**src/rtl/audio_effect_mixer_pkg.sv**
```systemverilog
// audio_fx_pkg: shared types and helpers for audio_effect_mixer.
//   state_t      frame FSM states (IDLE, DISPATCH, WAIT, MIX, OUT)
//   acc_width()  mixing accumulator width for a given sample width / slot count
//   sat_max/min  signed saturation limits for a given sample width
//   DEF_SAT_*    saturation limits for the default 16-bit effect sample width
package audio_fx_pkg;

  typedef enum logic [2:0] {
    IDLE,
    DISPATCH,
    WAIT,
    MIX,
    OUT
  } state_t;

  // Dry sample plus every slot may be summed, so leave headroom for N_EFFECTS+1 terms.
  function automatic int unsigned acc_width(input int unsigned mem_w, input int unsigned n_eff);
    return mem_w + $clog2(n_eff + 2);
  endfunction

  function automatic int sat_max(input int unsigned mem_w);
    return (1 << (mem_w - 1)) - 1;
  endfunction

  function automatic int sat_min(input int unsigned mem_w);
    return -(1 << (mem_w - 1));
  endfunction

  localparam int DEF_SAT_MAX = sat_max(16);
  localparam int DEF_SAT_MIN = sat_min(16);

endpackage

```
**src/rtl/audio_effect_mixer_if.sv**
```systemverilog
// audio_effect_mixer_if: bus between the mixer and its effect slots.
//   eff_data_in   mixer -> slots  truncated frame, ch0 in LSBs
//   eff_dv        mixer -> slots  1-cycle start strobe per slot
//   eff_done      slots -> mixer  1-cycle done strobe per slot
//   eff_data_out  slots -> mixer  slot results (slot k at k*N_CHANNELS*MEM_D_WIDTH), valid with eff_done
// Modports: master (mixer side), slave (effect side).
interface audio_effect_mixer_if #(
  parameter int unsigned MEM_D_WIDTH = 16,
  parameter int unsigned N_CHANNELS  = 2,
  parameter int unsigned N_EFFECTS   = 4
);

  logic [N_CHANNELS*MEM_D_WIDTH-1:0]           eff_data_in;
  logic [N_EFFECTS-1:0]                        eff_dv;
  logic [N_EFFECTS-1:0]                        eff_done;
  logic [N_EFFECTS*N_CHANNELS*MEM_D_WIDTH-1:0] eff_data_out;

  modport master (
    output eff_data_in,
    output eff_dv,
    input  eff_done,
    input  eff_data_out
  );

  modport slave (
    input  eff_data_in,
    input  eff_dv,
    output eff_done,
    output eff_data_out
  );

endinterface

```
**src/rtl/audio_effect_mixer_sat_trunc.sv**
```systemverilog
// sat_trunc: combinational saturation of one channel's mix accumulator.
//   acc  in   ACC_W signed accumulator
//   out  out  D_WIDTH sample: saturated MEM_D_WIDTH value in the MSBs, zero padded below
module sat_trunc
  import audio_fx_pkg::*;
#(
  parameter int unsigned D_WIDTH     = 24,
  parameter int unsigned MEM_D_WIDTH = 16,
  parameter int unsigned ACC_W       = 19
) (
  input  logic signed [ACC_W-1:0] acc,
  output logic [D_WIDTH-1:0]      out
);

  localparam logic signed [ACC_W-1:0] HI = ACC_W'(sat_max(MEM_D_WIDTH));
  localparam logic signed [ACC_W-1:0] LO = ACC_W'(sat_min(MEM_D_WIDTH));

  logic [MEM_D_WIDTH-1:0] sat;

  always_comb begin
    if (acc > HI) begin
      sat = HI[MEM_D_WIDTH-1:0];
    end else if (acc < LO) begin
      sat = LO[MEM_D_WIDTH-1:0];
    end else begin
      sat = acc[MEM_D_WIDTH-1:0];
    end
    out = {sat, {(D_WIDTH - MEM_D_WIDTH){1'b0}}};
  end

endmodule

```
**src/rtl/audio_effect_mixer.sv**
```systemverilog
// audio_effect_mixer: dispatches each received I2S frame to N_EFFECTS effect slots,
// sums the dry signal and the selected slot results with saturation, and returns
// the mixed frame for playback.
//   clk, reset    clock; asynchronous active-high reset
//   in_data/in_dv received frame (ch0 in LSBs, signed) and its 1-cycle strobe
//   sel           bit0 dry enable, bit k slot k-1 enable (latched per frame)
//   fx            effect-slot bus (audio_effect_mixer_if.master)
//   out_data/out_dv mixed frame and its 1-cycle strobe; out_data holds between strobes
//   busy          FSM not in IDLE
//   overrun       sticky: a frame arrived while busy and was dropped
//   timeout_err   sticky: a slot failed to answer within TIMEOUT WAIT cycles
// Optional feature: define AUDIO_MIX_TIMEOUT_EN to bound WAIT; otherwise WAIT is
// unbounded and timeout_err is tied low.
module audio_effect_mixer
  import audio_fx_pkg::*;
#(
  parameter int unsigned D_WIDTH     = 24,
  parameter int unsigned MEM_D_WIDTH = 16,
  parameter int unsigned N_CHANNELS  = 2,
  parameter int unsigned N_EFFECTS   = 4,
  parameter int unsigned TIMEOUT     = 255
) (
  input  logic                            clk,
  input  logic                            reset,
  input  logic [N_CHANNELS*D_WIDTH-1:0]   in_data,
  input  logic                            in_dv,
  input  logic [N_EFFECTS:0]              sel,
  audio_effect_mixer_if.master            fx,
  output logic [N_CHANNELS*D_WIDTH-1:0]   out_data,
  output logic                            out_dv,
  output logic                            busy,
  output logic                            overrun,
  output logic                            timeout_err
);

  localparam int unsigned ACC_W  = acc_width(MEM_D_WIDTH, N_EFFECTS);
  localparam int unsigned SLOT_W = N_CHANNELS * MEM_D_WIDTH;
  localparam int unsigned PAD_W  = D_WIDTH - MEM_D_WIDTH;

  state_t                              state_q, state_d;
  logic [N_EFFECTS:0]                  sel_q;
  logic [SLOT_W-1:0]                   eff_q;
  logic [N_EFFECTS-1:0]                pending_q;
  logic [N_EFFECTS*SLOT_W-1:0]         cap_q;

  logic [N_EFFECTS-1:0]                pend_eff, take, pend_next;
  logic                                to_hit;
  logic                                use_dry;
  logic [MEM_D_WIDTH-1:0]              dry;
  logic signed [ACC_W-1:0]             sum [N_CHANNELS];
  logic [D_WIDTH-1:0]                  sat_out [N_CHANNELS];

  // The I2S LSBs below the effect width are dropped by design.
  logic [N_CHANNELS*PAD_W-1:0]         lsb_bits;
  logic                                unused_lsbs;

  function automatic logic signed [ACC_W-1:0] sext(input logic [MEM_D_WIDTH-1:0] x);
    return {{(ACC_W - MEM_D_WIDTH){x[MEM_D_WIDTH-1]}}, x};
  endfunction

  for (genvar c = 0; c < N_CHANNELS; c++) begin : g_lsb
    assign lsb_bits[c*PAD_W +: PAD_W] = in_data[c*D_WIDTH +: PAD_W];
  end
  assign unused_lsbs = ^lsb_bits;

  assign fx.eff_data_in = eff_q;
  assign busy           = (state_q != IDLE);

  always_comb begin
    fx.eff_dv = '0;
    if (state_q == DISPATCH) begin
      fx.eff_dv = sel_q[N_EFFECTS:1];
    end
  end

  // In DISPATCH the pending register still holds the previous frame, so the
  // freshly selected mask is used directly; a done in that cycle already counts.
  always_comb begin
    pend_eff  = (state_q == DISPATCH) ? sel_q[N_EFFECTS:1] : pending_q;
    take      = '0;
    if (state_q == DISPATCH || state_q == WAIT) begin
      take = fx.eff_done & pend_eff;
    end
    pend_next = pend_eff & ~take;
  end

  // WAIT leaves on the same cycle the last pending done is seen, which gives
  // out_dv two cycles after the final eff_done.
  always_comb begin
    state_d = state_q;
    unique case (state_q)
      IDLE:     if (in_dv) state_d = DISPATCH;
      DISPATCH: state_d = WAIT;
      WAIT:     if (pend_next == '0 || to_hit) state_d = MIX;
      MIX:      state_d = OUT;
      OUT:      state_d = IDLE;
      default:  state_d = IDLE;
    endcase
  end

  // Slots still pending after a timeout fall back to the dry sample, counted once.
  always_comb begin
    use_dry = sel_q[0] | (|pending_q);
    dry     = '0;
    for (int unsigned c = 0; c < N_CHANNELS; c++) begin
      dry    = eff_q[c*MEM_D_WIDTH +: MEM_D_WIDTH];
      sum[c] = use_dry ? sext(dry) : '0;
      for (int unsigned k = 0; k < N_EFFECTS; k++) begin
        if (sel_q[k+1] && !pending_q[k]) begin
          sum[c] = sum[c] + sext(cap_q[(k*N_CHANNELS + c)*MEM_D_WIDTH +: MEM_D_WIDTH]);
        end
      end
    end
  end

  for (genvar c = 0; c < N_CHANNELS; c++) begin : g_sat
    sat_trunc #(
      .D_WIDTH     (D_WIDTH),
      .MEM_D_WIDTH (MEM_D_WIDTH),
      .ACC_W       (ACC_W)
    ) u_sat (
      .acc (sum[c]),
      .out (sat_out[c])
    );
  end

  always_ff @(posedge clk or posedge reset) begin
    if (reset) begin
      state_q   <= IDLE;
      sel_q     <= '0;
      eff_q     <= '0;
      pending_q <= '0;
      cap_q     <= '0;
      out_data  <= '0;
      out_dv    <= 1'b0;
      overrun   <= 1'b0;
    end else begin
      state_q <= state_d;
      out_dv  <= 1'b0;
      if (state_q == IDLE && in_dv) begin
        sel_q <= sel;
        for (int unsigned c = 0; c < N_CHANNELS; c++) begin
          eff_q[c*MEM_D_WIDTH +: MEM_D_WIDTH] <= in_data[c*D_WIDTH + PAD_W +: MEM_D_WIDTH];
        end
      end
      if (state_q != IDLE && in_dv) begin
        overrun <= 1'b1;
      end
      if (state_q == DISPATCH || state_q == WAIT) begin
        pending_q <= pend_next;
        for (int unsigned k = 0; k < N_EFFECTS; k++) begin
          if (take[k]) begin
            cap_q[k*SLOT_W +: SLOT_W] <= fx.eff_data_out[k*SLOT_W +: SLOT_W];
          end
        end
      end
      // Result registered on leaving MIX so it is presented during OUT.
      if (state_q == MIX) begin
        for (int unsigned c = 0; c < N_CHANNELS; c++) begin
          out_data[c*D_WIDTH +: D_WIDTH] <= sat_out[c];
        end
        out_dv <= 1'b1;
      end
    end
  end

`ifdef AUDIO_MIX_TIMEOUT_EN
  localparam int unsigned TW = $clog2(TIMEOUT + 1);
  logic [TW-1:0] wait_cnt;

  assign to_hit = (state_q == WAIT) && (wait_cnt == TW'(TIMEOUT));

  always_ff @(posedge clk or posedge reset) begin
    if (reset) begin
      wait_cnt    <= '0;
      timeout_err <= 1'b0;
    end else begin
      if (state_q == DISPATCH) begin
        wait_cnt <= '0;
      end else if (state_q == WAIT) begin
        wait_cnt <= wait_cnt + 1'b1;
      end
      if (to_hit && pend_next != '0) begin
        timeout_err <= 1'b1;
      end
    end
  end
`else
  assign to_hit      = 1'b0;
  assign timeout_err = 1'b0;
`endif

endmodule

```
**src/flat_wrapper.sv**
```systemverilog
// flat-port wrapper written by rule: the top's interface ports become plain ports
module audio_effect_mixer_flat import audio_fx_pkg::*;
#(
  parameter int unsigned D_WIDTH     = 24,
  parameter int unsigned MEM_D_WIDTH = 16,
  parameter int unsigned N_CHANNELS  = 2,
  parameter int unsigned N_EFFECTS   = 4,
  parameter int unsigned TIMEOUT     = 255
)
  (clk, reset, in_data, in_dv, sel, out_data, out_dv, busy, overrun, timeout_err, fx_eff_data_in, fx_eff_dv, fx_eff_done, fx_eff_data_out);
  audio_effect_mixer_if #(.MEM_D_WIDTH(MEM_D_WIDTH), .N_CHANNELS(N_CHANNELS), .N_EFFECTS(N_EFFECTS)) fx_i ();
  input  logic clk;
  input  logic reset;
  input  logic [N_CHANNELS*D_WIDTH-1:0] in_data;
  input  logic in_dv;
  input  logic [N_EFFECTS:0] sel;
  output logic [N_CHANNELS*D_WIDTH-1:0] out_data;
  output logic out_dv;
  output logic busy;
  output logic overrun;
  output logic timeout_err;
  output wire logic [$bits(fx_i.eff_data_in)-1:0] fx_eff_data_in;
  output wire logic [$bits(fx_i.eff_dv)-1:0] fx_eff_dv;
  input wire logic [$bits(fx_i.eff_done)-1:0] fx_eff_done;
  input wire logic [$bits(fx_i.eff_data_out)-1:0] fx_eff_data_out;
  assign fx_eff_data_in = fx_i.eff_data_in;
  assign fx_eff_dv = fx_i.eff_dv;
  assign fx_i.eff_done = fx_eff_done;
  assign fx_i.eff_data_out = fx_eff_data_out;
  audio_effect_mixer #(.D_WIDTH(D_WIDTH), .MEM_D_WIDTH(MEM_D_WIDTH), .N_CHANNELS(N_CHANNELS), .N_EFFECTS(N_EFFECTS), .TIMEOUT(TIMEOUT)) u_core (.clk(clk), .reset(reset), .in_data(in_data), .in_dv(in_dv), .sel(sel), .fx(fx_i), .out_data(out_data), .out_dv(out_dv), .busy(busy), .overrun(overrun), .timeout_err(timeout_err));
endmodule
```
**config.mk**
```make
export PLATFORM = ihp-sg13g2
export DESIGN_NAME = audio_effect_mixer_flat
export DESIGN_NICKNAME = d
export VERILOG_FILES = /design/src/rtl/audio_effect_mixer_pkg.sv /design/src/rtl/audio_effect_mixer_if.sv /design/src/rtl/audio_effect_mixer_sat_trunc.sv /design/src/rtl/audio_effect_mixer.sv /design/src/flat_wrapper.sv
export SDC_FILE = /design/constraint.sdc
export NUM_CORES = 1
export LEC_CHECK = 0
export ABC_AREA = 1
export BUFFER_PORTS_ARGS = -buffer_cell sg13g2_buf_2
export CORE_MARGIN = 30
export CORE_UTILIZATION = 53
export CTS_CLUSTER_SIZE = 7
export DETAILED_ROUTE_END_ITERATION = 12
export PLACE_DENSITY_LB_ADDON = 0.15
export SLEW_MARGIN = 20
export SYNTH_ARGS = -nofsm -noshare
export SYNTH_HDL_FRONTEND = slang
export SYNTH_SLANG_ARGS = --single-unit
```
**constraint.sdc**
```tcl
create_clock -name clk -period 4.82 [get_ports clk]
set_input_delay 0.964 -clock clk [delete_from_list [all_inputs] [get_ports clk]]
set_output_delay 0.964 -clock clk [all_outputs]
set_load 0.05 [all_outputs]
```
==> flow_summary.toml, run 1 <==
[floorplan]
start_util_pct = 53.97
core_area_mm2 = 0.05390
die_h_um = 294.3
taps = 0
ios = 276
dieArea_mm2 = 0.08660
fp.dieW_um = 294.3
row_count = 61

[routing]
wirelength_mm = 65.95
dr.first_iter.drc_count = 762
vias_per_cell = 5.617
vias = 15670
metal3_length_mm = 31.50
drc = 0
drt-metal2-wl_mm = 32.77
ant_nets = 0
firstDrtPassIters = 4
dr_wl_metal4_mm = 1.674
wl_per_cell_um = 23.65

[sta]
hold_violations = 0
drv_fanout = 0
rsz0062_at_grt = "true"
min_period_ns = 4.428
setup_violations = 0
finalHoldWorstSlack_ns = 0.2783
fin_skew_ns = 0.008966
worst-slew-pin-transition_ns = 0.8300
tns_ns = 0
report.final.slew_viol_count = 0
relSlewSlack_pct = 66.90
finalCritPeriodShare_pct = 91.88
max_freq_ghz = 0.2258

[synthesis]
ys_types = 37
yosysWarnings = 1
synth_top_area_cell = "dfrbpq_1"
ys.flop_type = "dfrbpq_1"
synthCells = 2427
ys_ff_latch = 206
netlist_area_mm2 = 0.02909
ys_seq_area_share_pct = 34.69
synth_area_per_cell_um2 = 11.99
synth_area_leaders = "dfrbpq_1 35%, nand2_1 14%, nand3_1 9.0%"
yosysTopAreaCellShare_pct = 34.69

[setup_path]
crit_arrival_ns = 4.59
cp_num_buf_inv = 8
ff2ff_setup_slack_ns = 0.39
start_kind = "register"
critPathMostFrequentCell = "nand3_1"
cp.required_ns = 4.99
cp_slowest_cell = "dfrbpq_2"
crit_path_max_fanout = 7
r2r_start = "u_core.pending_q[0]"
reg2reg_depth = 48
crit_type = "register to register"
r2r-end = "u_core.out_data[43]"
path_delay_family = "simple AND/OR/NAND/NOR gates"
slowest_delay_ns = 0.21
crit_path_end_kind = "register"

[place]
post-dp-hpwl_mm = 55.32
placed_area_mm2 = 0.03120
routabilityCongestion = 0.5617
numPortBuffers = 242

[global_route]
grt_antenna_before_repair = 0
grt_overflow = 0
grtUsageTotal_pct = 9.717
grt_max_degree = 9
grt_pass1_vias = 15640
grt_pass1_wl_mm = 99.48

[job]
maxCapViolations = 0

[hold_path]
min-delay-start = "u_core.overrun"
worstHoldEndpoint = "u_core.overrun"
hold_depth = 1
hp-class = "register to register"

[run_status]
status = "complete, no violations"

[cts]
cts_num_sinks = 206
cts.clk_slew.worst_paths_ns = 0.02
h-tree-depth = 3
cts_tree = "done"
root_buffer = "buf_8"
clockBufferDepth = 3
clock_latency_ns = 0.29
tritoncts.num_buffers = 39

[final_layout]
syn2layout_area_growth_pct = 14.73
fin_nets = 2976
fin_area_mm2 = 0.03337
drive_gt1_share_pct = 17.00
diodes = 0
[synth_stat cells (18+ instances only)]
cell      number
o21ai_1       42
nand2_2       99
nand2b_1      62
dfrbpq_1     206
nand2_1      568
inv_1        254
buf_1         82
xnor2_1       59
mux2_1        47
nor2b_1       37
nor2_2        18
nand3_1      290
a21oi_1      227
nor2_1       312
[worst reg2reg max path, delay by kind of cell (launching register included)]
kind                   cells  stage delay, ns
and+or+nand+nor           36            2.83
DFF                        1            0.21
buffers and inverters      8            0.79
AOI/OAI and AO/OA          4            0.46
[metal layers]
layer	vias to the layer above	global-route usage, %	part of all wire [%]
Metal4	0	0.2232	2.5
Metal1	8537	-	-
Metal5	-	0	0
Metal3	243	17.27	48
Metal2	6886	21.78	50
[per-stage QoR]
stage | setup WS, ns | cells | utilization, %
final | 0.3916 | 2789 | 61.92
after global routing | -0.06243 | 2789 | 61.92
after CTS | 0.1175 | 2749 | 60.99
after detailed placement | 0.1292 | 2707 | 57.88
after global placement | 0.3153 | 2707 | 57.88
after floorplan | 0.1575 | 2443 | -
[flip-flops by register name, indices dropped and copies added (netlist names)]
signal,cells
u_core.out_dv,1
u_core.pending_q,4
u_core.state_q,3
u_core.sel_q,5
u_core.out_data,32
u_core.overrun,1
u_core.cap_q,128
u_core.fx.eff_data_in,32
[layout by cell type, fill, tap and decap left out, types with 23 or more instances in the layout]
cell type and n:
o21ai_1 42, nand2_1 546, nand2b_1 62, nor2_1 307
buf_2 248, nand3_1 290, a21oi_1 221, buf_16 32
mux2_1 47, dfrbpq_1 204, nor2b_1 35, nor2_2 23
nand2_2 121, inv_1 254, buf_1 164, xnor2_1 59
[cell type report]
cell class / count / area, um2
clock buffers: 41 / 1664
clock inverters: 1 / 10.89
fillers: 3047 / 20530
inverters: 263 / 1462
multi-input cells: 1840 / 16430
flip-flops and latches: 206 / 10100
tie cells: 17 / 123.4
repair buffers: 421 / 3589
[worst max-delay path by stage]
stage	start	endpoint	slack, ns	depth (start not counted)
detailed placement	u_core.pending_q[0]	u_core.out_data[33]	0.13	43
finish	u_core.pending_q[0]	u_core.out_data[43]	0.39	48
CTS	u_core.pending_q[0]	u_core.out_data[33]	0.12	43
global placement	u_core.pending_q[0]	u_core.out_data[33]	0.32	43
floorplan	reset	u_core.cap_q[0]	0.16	1
global route	u_core.pending_q[3]	u_core.out_data[35]	-0.06	48
[what timing repair did]
item                       in CTS  in global routing
gates resized for setup         0                 46
hold buffers                    0                  0
setup buffers                   0                 40
setup endpoints to repair       0                 31
[cell families (layout without fill, tap and decap cells)]
group                     Yosys count  after routing  synth area share, %
DFF                               206            206                34.69
muxes                              47             47                2.932
buffers and inverters             380            726                9.275
and+or+nand+nor                  1435           1435                40.31
xor gates and xnor gates           74             74                3.693
AOI/OAI and AO/OA                 284            284                9.069
other                               1             17              0.02495
Power of run 1 is left out: the tool's default activity adds up to more than one toggle a clock period on the data nets, which glitch-free logic cannot reach.
==> inputs of run 2 (changes only) <==
- BUFFER_PORTS_ARGS: -buffer_cell sg13g2_buf_2 -> default
- CORE_UTILIZATION: 53 -> 55
- DONT_BUFFER_PORTS: default -> 1
==> flow_summary.toml, run 2 (synthesized netlist as in run 1, its figures left out) <==
[final_layout]
syn2layout_area_growth_pct = 7.535
regMostFlops = "u_core.cap_q"
final_util_pct = 60.11
layout_common_cells = "542 x nand2_1, 306 x nor2_1, 290 x nand3_1"
diodes = 0
largest_reg_flops = 128
mostFrequentLayoutCell = "nand2_1"
fin_nets = 2745
drive_gt1_share_pct = 9.304

[setup_path]
crit_path_end_kind = "register"
crit_path_max_fanout = 7
crit_type = "register to register"
critPathMostFrequentCell = "nand2_1"
cp_slowest_cell = "dfrbpq_2"
cp.required_ns = 4.98
crit_arrival_ns = 4.66
slowest_delay_ns = 0.21
reg2reg_depth = 48
start_kind = "register"
ff2ff_setup_slack_ns = 0.33
r2r_start = "u_core.pending_q[0]"
r2r-end = "u_core.out_data[46]"

[sta]
finalCritPeriodShare_pct = 93.19
min_period_ns = 4.492
worst-slew-pin-transition_ns = 0.6341
hold_violations = 0
setup_violations = 0
fin_skew_ns = 0.009731
report.final.slew_viol_count = 0
max_freq_ghz = 0.2226
drv_fanout = 0
relSlewSlack_pct = 74.71

[routing]
dr_wl_metal4_mm = 1.922
firstDrtPassIters = 5
drc = 0
metal3_length_mm = 31.19
dr.first_iter.drc_count = 637
wl_per_cell_um = 25.74
vias = 15040
ant_nets = 0
wirelength_mm = 65.84
vias_per_cell = 5.878
drt-metal2-wl_mm = 32.73

[cts]
clockBufferDepth = 3
root_buffer = "buf_8"
cts.clk_slew.worst_paths_ns = 0.02
tritoncts.num_buffers = 39
cts_num_sinks = 206
clock_latency_ns = 0.29
h-tree-depth = 3
cts_tree = "done"

[floorplan]
taps = 0
dieArea_mm2 = 0.08409
fp.dieW_um = 290.0
ios = 276
die_h_um = 290.0
row_count = 60
core_area_mm2 = 0.05204
start_util_pct = 55.90

[global_route]
grt_overflow = 0
grt_pass1_wl_mm = 98.20
grt_antenna_before_repair = 0
grt_pass1_vias = 14770
grt_max_degree = 9
grtUsageTotal_pct = 9.923

[hold_path]
worstHoldEndpoint = "u_core.state_q[0]"
min-delay-start = "u_core.state_q[0]"
hold_depth = 1
hp-class = "register to register"

[place]
post-dp-hpwl_mm = 55.18
routabilityCongestion = 0.5587
numPortBuffers = 0

[run_status]
status = "complete, no violations"

[job]
maxCapViolations = 0
-- run 2: cell count changes in the layout (fill, tap and decap cells not counted) --
| cell | previous run | this run |
|---|---|---|
| a21oi_1 | 221 | 220 |
| a21oi_2 | 12 | 13 |
| buf_1 | 164 | 174 |
| buf_2 | 248 | 7 |
| nand2_1 | 546 | 542 |
| nand2_2 | 121 | 125 |
| nor2_1 | 307 | 306 |
| nor2_2 | 23 | 24 |
| nor2b_1 | 35 | 36 |
| nor2b_2 | 5 | 4 |
-- run 2: cell type report --
type                    instances  area [um2]
clock buffers                  41        1664
clock inverters                 1       10.89
fillers                      2989       20760
inverters                     263        1462
multi-input cells            1840       16450
flip-flops and latches        206       10100
tie cells                      17       123.4
repair buffers                190        1475
-- run 2: layer usage --
layer,track usage (%),share of wire [%],vias up
Metal1,-,-,8071
Metal2,22.67,50,6700
Metal3,17.28,47,264
Metal4,0.2573,2.9,0
Metal5,0,0,-
-- run 2: how the worst max path moves through the flow --
stage                     slack (ns)  cells past startpoint           startpoint                   to
after global routing           -0.07                     47  u_core.pending_q[0]  u_core.out_data[46]
after detailed placement        0.13                     46  u_core.pending_q[0]  u_core.out_data[37]
final                           0.33                     48  u_core.pending_q[0]  u_core.out_data[46]
after floorplan                 0.16                      1                reset      u_core.cap_q[0]
after CTS                        0.1                     46  u_core.pending_q[0]  u_core.out_data[39]
after global placement          0.29                     46  u_core.pending_q[0]  u_core.out_data[33]
-- run 2: through the flow --
step	cell area, um2	hold slack [ns]	worst slack, ns	setup TNS [ns]	cells
5_1_grt	31280	0.3129	-0.07384	-0.8386	2558
2_1_floorplan	29200	0.2522	0.1575	0	2443
3_5_place_dp	28990	0.2746	0.1342	0	2465
3_3_place_gp	28990	0.2636	0.2936	0	2465
6_report	31280	0.2808	0.3284	0	2558
4_1_cts	30660	0.2836	0.09957	0	2507
-- run 2: what timing repair did --
action,in CTS,in global routing
hold buffers,0,0
endpoints found under the setup margin,0,31
setup buffers,0,51
resized for setup,0,57
-- run 2: critical path, delay by kind of cell, from the launching register on --
kind | cells | cell delay, ns
flops | 1 | 0.21
compound gates | 5 | 0.52
xor+xnor | 2 | 0.27
buf+inv | 5 | 0.53
simple gates | 36 | 2.81
Power of run 2 is left out for the same reason.
==> inputs of run 3 (changes only) <==
- CTS_BUF_LIST: default -> sg13g2_buf_4 sg13g2_buf_8
==> flow_summary.toml, run 3 (synthesized netlist as in run 1, its figures left out) <==
[floorplan]
start_util_pct = 55.90
ios = 276
taps = 0
core_area_mm2 = 0.05204
die_h_um = 290.0
row_count = 60
fp.dieW_um = 290.0
dieArea_mm2 = 0.08409

[sta]
max_freq_ghz = 0.2238
hold_violations = 0
drv_fanout = 0
worst-slew-pin-transition_ns = 0.5912
relSlewSlack_pct = 76.42
report.final.slew_viol_count = 0
finalHoldWorstSlack_ns = 0.2775
finalCritPeriodShare_pct = 92.70
tns_ns = 0
setup_violations = 0
fin_skew_ns = 0.01527
min_period_ns = 4.468

[final_layout]
syn2layout_area_growth_pct = 5.333
layout_common_cells = "540 x nand2_1, 306 x nor2_1, 290 x nand3_1"
mostFrequentLayoutCell = "nand2_1"
final_cell_count_no_fill = 2562
largest_reg_flops = 128
diodes = 0
multiInputGateArea_mm2 = 0.01646
final.fill_count = 3058
drive_gt1_share_pct = 9.407
regArea_mm2 = 0.01010
regMostFlops = "u_core.cap_q"
fin_nets = 2749

[cts]
clock_latency_ns = 0.28
root_buffer = "buf_8"
clockBufferDepth = 3
h-tree-depth = 3
cts.clk_slew.worst_paths_ns = 0.03
cts_num_sinks = 206
tritoncts.num_buffers = 39
cts_tree = "done"

[setup_path]
start_kind = "register"
crit_arrival_ns = 4.61
cp.required_ns = 4.97
crit_path_end_kind = "register"
cp_num_buf_inv = 8
crit_type = "register to register"
critPathMostFrequentCell = "nand2_2"
path_delay_family = "simple AND/OR/NAND/NOR gates"
cp_slowest_cell = "dfrbpq_2"
crit_path_max_fanout = 8
slowest_delay_ns = 0.21

[place]
numPortBuffers = 0
routabilityCongestion = 0.5587
post-dp-hpwl_mm = 55.18
dp.cells = 2465

[routing]
dr.first_iter.drc_count = 648
routed.top_layer = "Metal5"
wirelength_mm = 65.79
ant_nets = 0
drt-metal2-wl_mm = 32.71
firstDrtPassIters = 4
dr_wl_metal4_mm = 1.823
metal3_length_mm = 31.20
vias_per_cell = 5.885
drc = 0
vias = 15080
wl_per_cell_um = 25.68

[run_status]
status = "complete, no violations"

[hold_path]
hp-class = "register to register"

[job]
maxCapViolations = 0

[global_route]
grt_antenna_before_repair = 0
grt_max_degree = 9
grt_pass1_wl_mm = 97.83
grtUsageTotal_pct = 9.881
grt_pass1_vias = 14750
grt_overflow = 0
-- run 3: cell count changes in the layout (fill, tap and decap cells not counted), sizes merged --
| cell | delta |
|---|---|
| buf | +4 |
-- run 3: path summary, 6_finish.rpt --
| check | from | endpoint | slack (ns) | cells after the start |
|---|---|---|---|---|
| worst max-delay path | u_core.pending_q[0] | u_core.out_data[20] | 0.35 | 47 |
| worst min-delay path | u_core.state_q[0] | u_core.state_q[0] | 0.28 | 1 |
| worst max register to register | u_core.pending_q[0] | u_core.out_data[20] | 0.35 | 47 |
| worst min register to register | u_core.state_q[0] | u_core.state_q[0] | 0.28 | 1 |
| max in group asynchronous | reset | u_core.cap_q[24] | 2.80 | 5 |
| min in group asynchronous | reset | u_core.cap_q[28] | 1.12 | 2 |
-- run 3: final cells by class --
cell class / instances / share of cell area (%)
clock buffer: 41 / 3.156
multi-input combinational: 1840 / 53.73
timing repair buffer: 194 / 4.956
inverter: 263 / 4.773
sequential: 206 / 32.95
clock inverter: 1 / 0.03553
tie: 17 / 0.4027
-- run 3: per-stage QoR --
step / util [%] / setup slack, ns / instance area, um2
after CTS: 57.58 / 0.1093 / 29960
after floorplan: - / 0.1575 / 29200
after detailed placement: 55.70 / 0.1342 / 28990
after global routing: 58.88 / -0.09072 / 30640
after global placement: 55.70 / 0.2936 / 28990
final: 58.88 / 0.3517 / 30640
-- run 3: repair_timing --
action,CTS,global route
hold endpoints to repair,0,0
setup buffers,0,55
resized for setup,0,60
endpoints found under the setup margin,0,31
hold buffers,0,0
-- run 3: routing by layer --
layer | vias up | track usage [%]
Metal4 | 2 | 0.2220
Metal2 | 6718 | 22.54
Metal5 | - | 0
Metal1 | 8083 | -
Metal3 | 274 | 17.26
Power of run 3 is left out for the same reason.
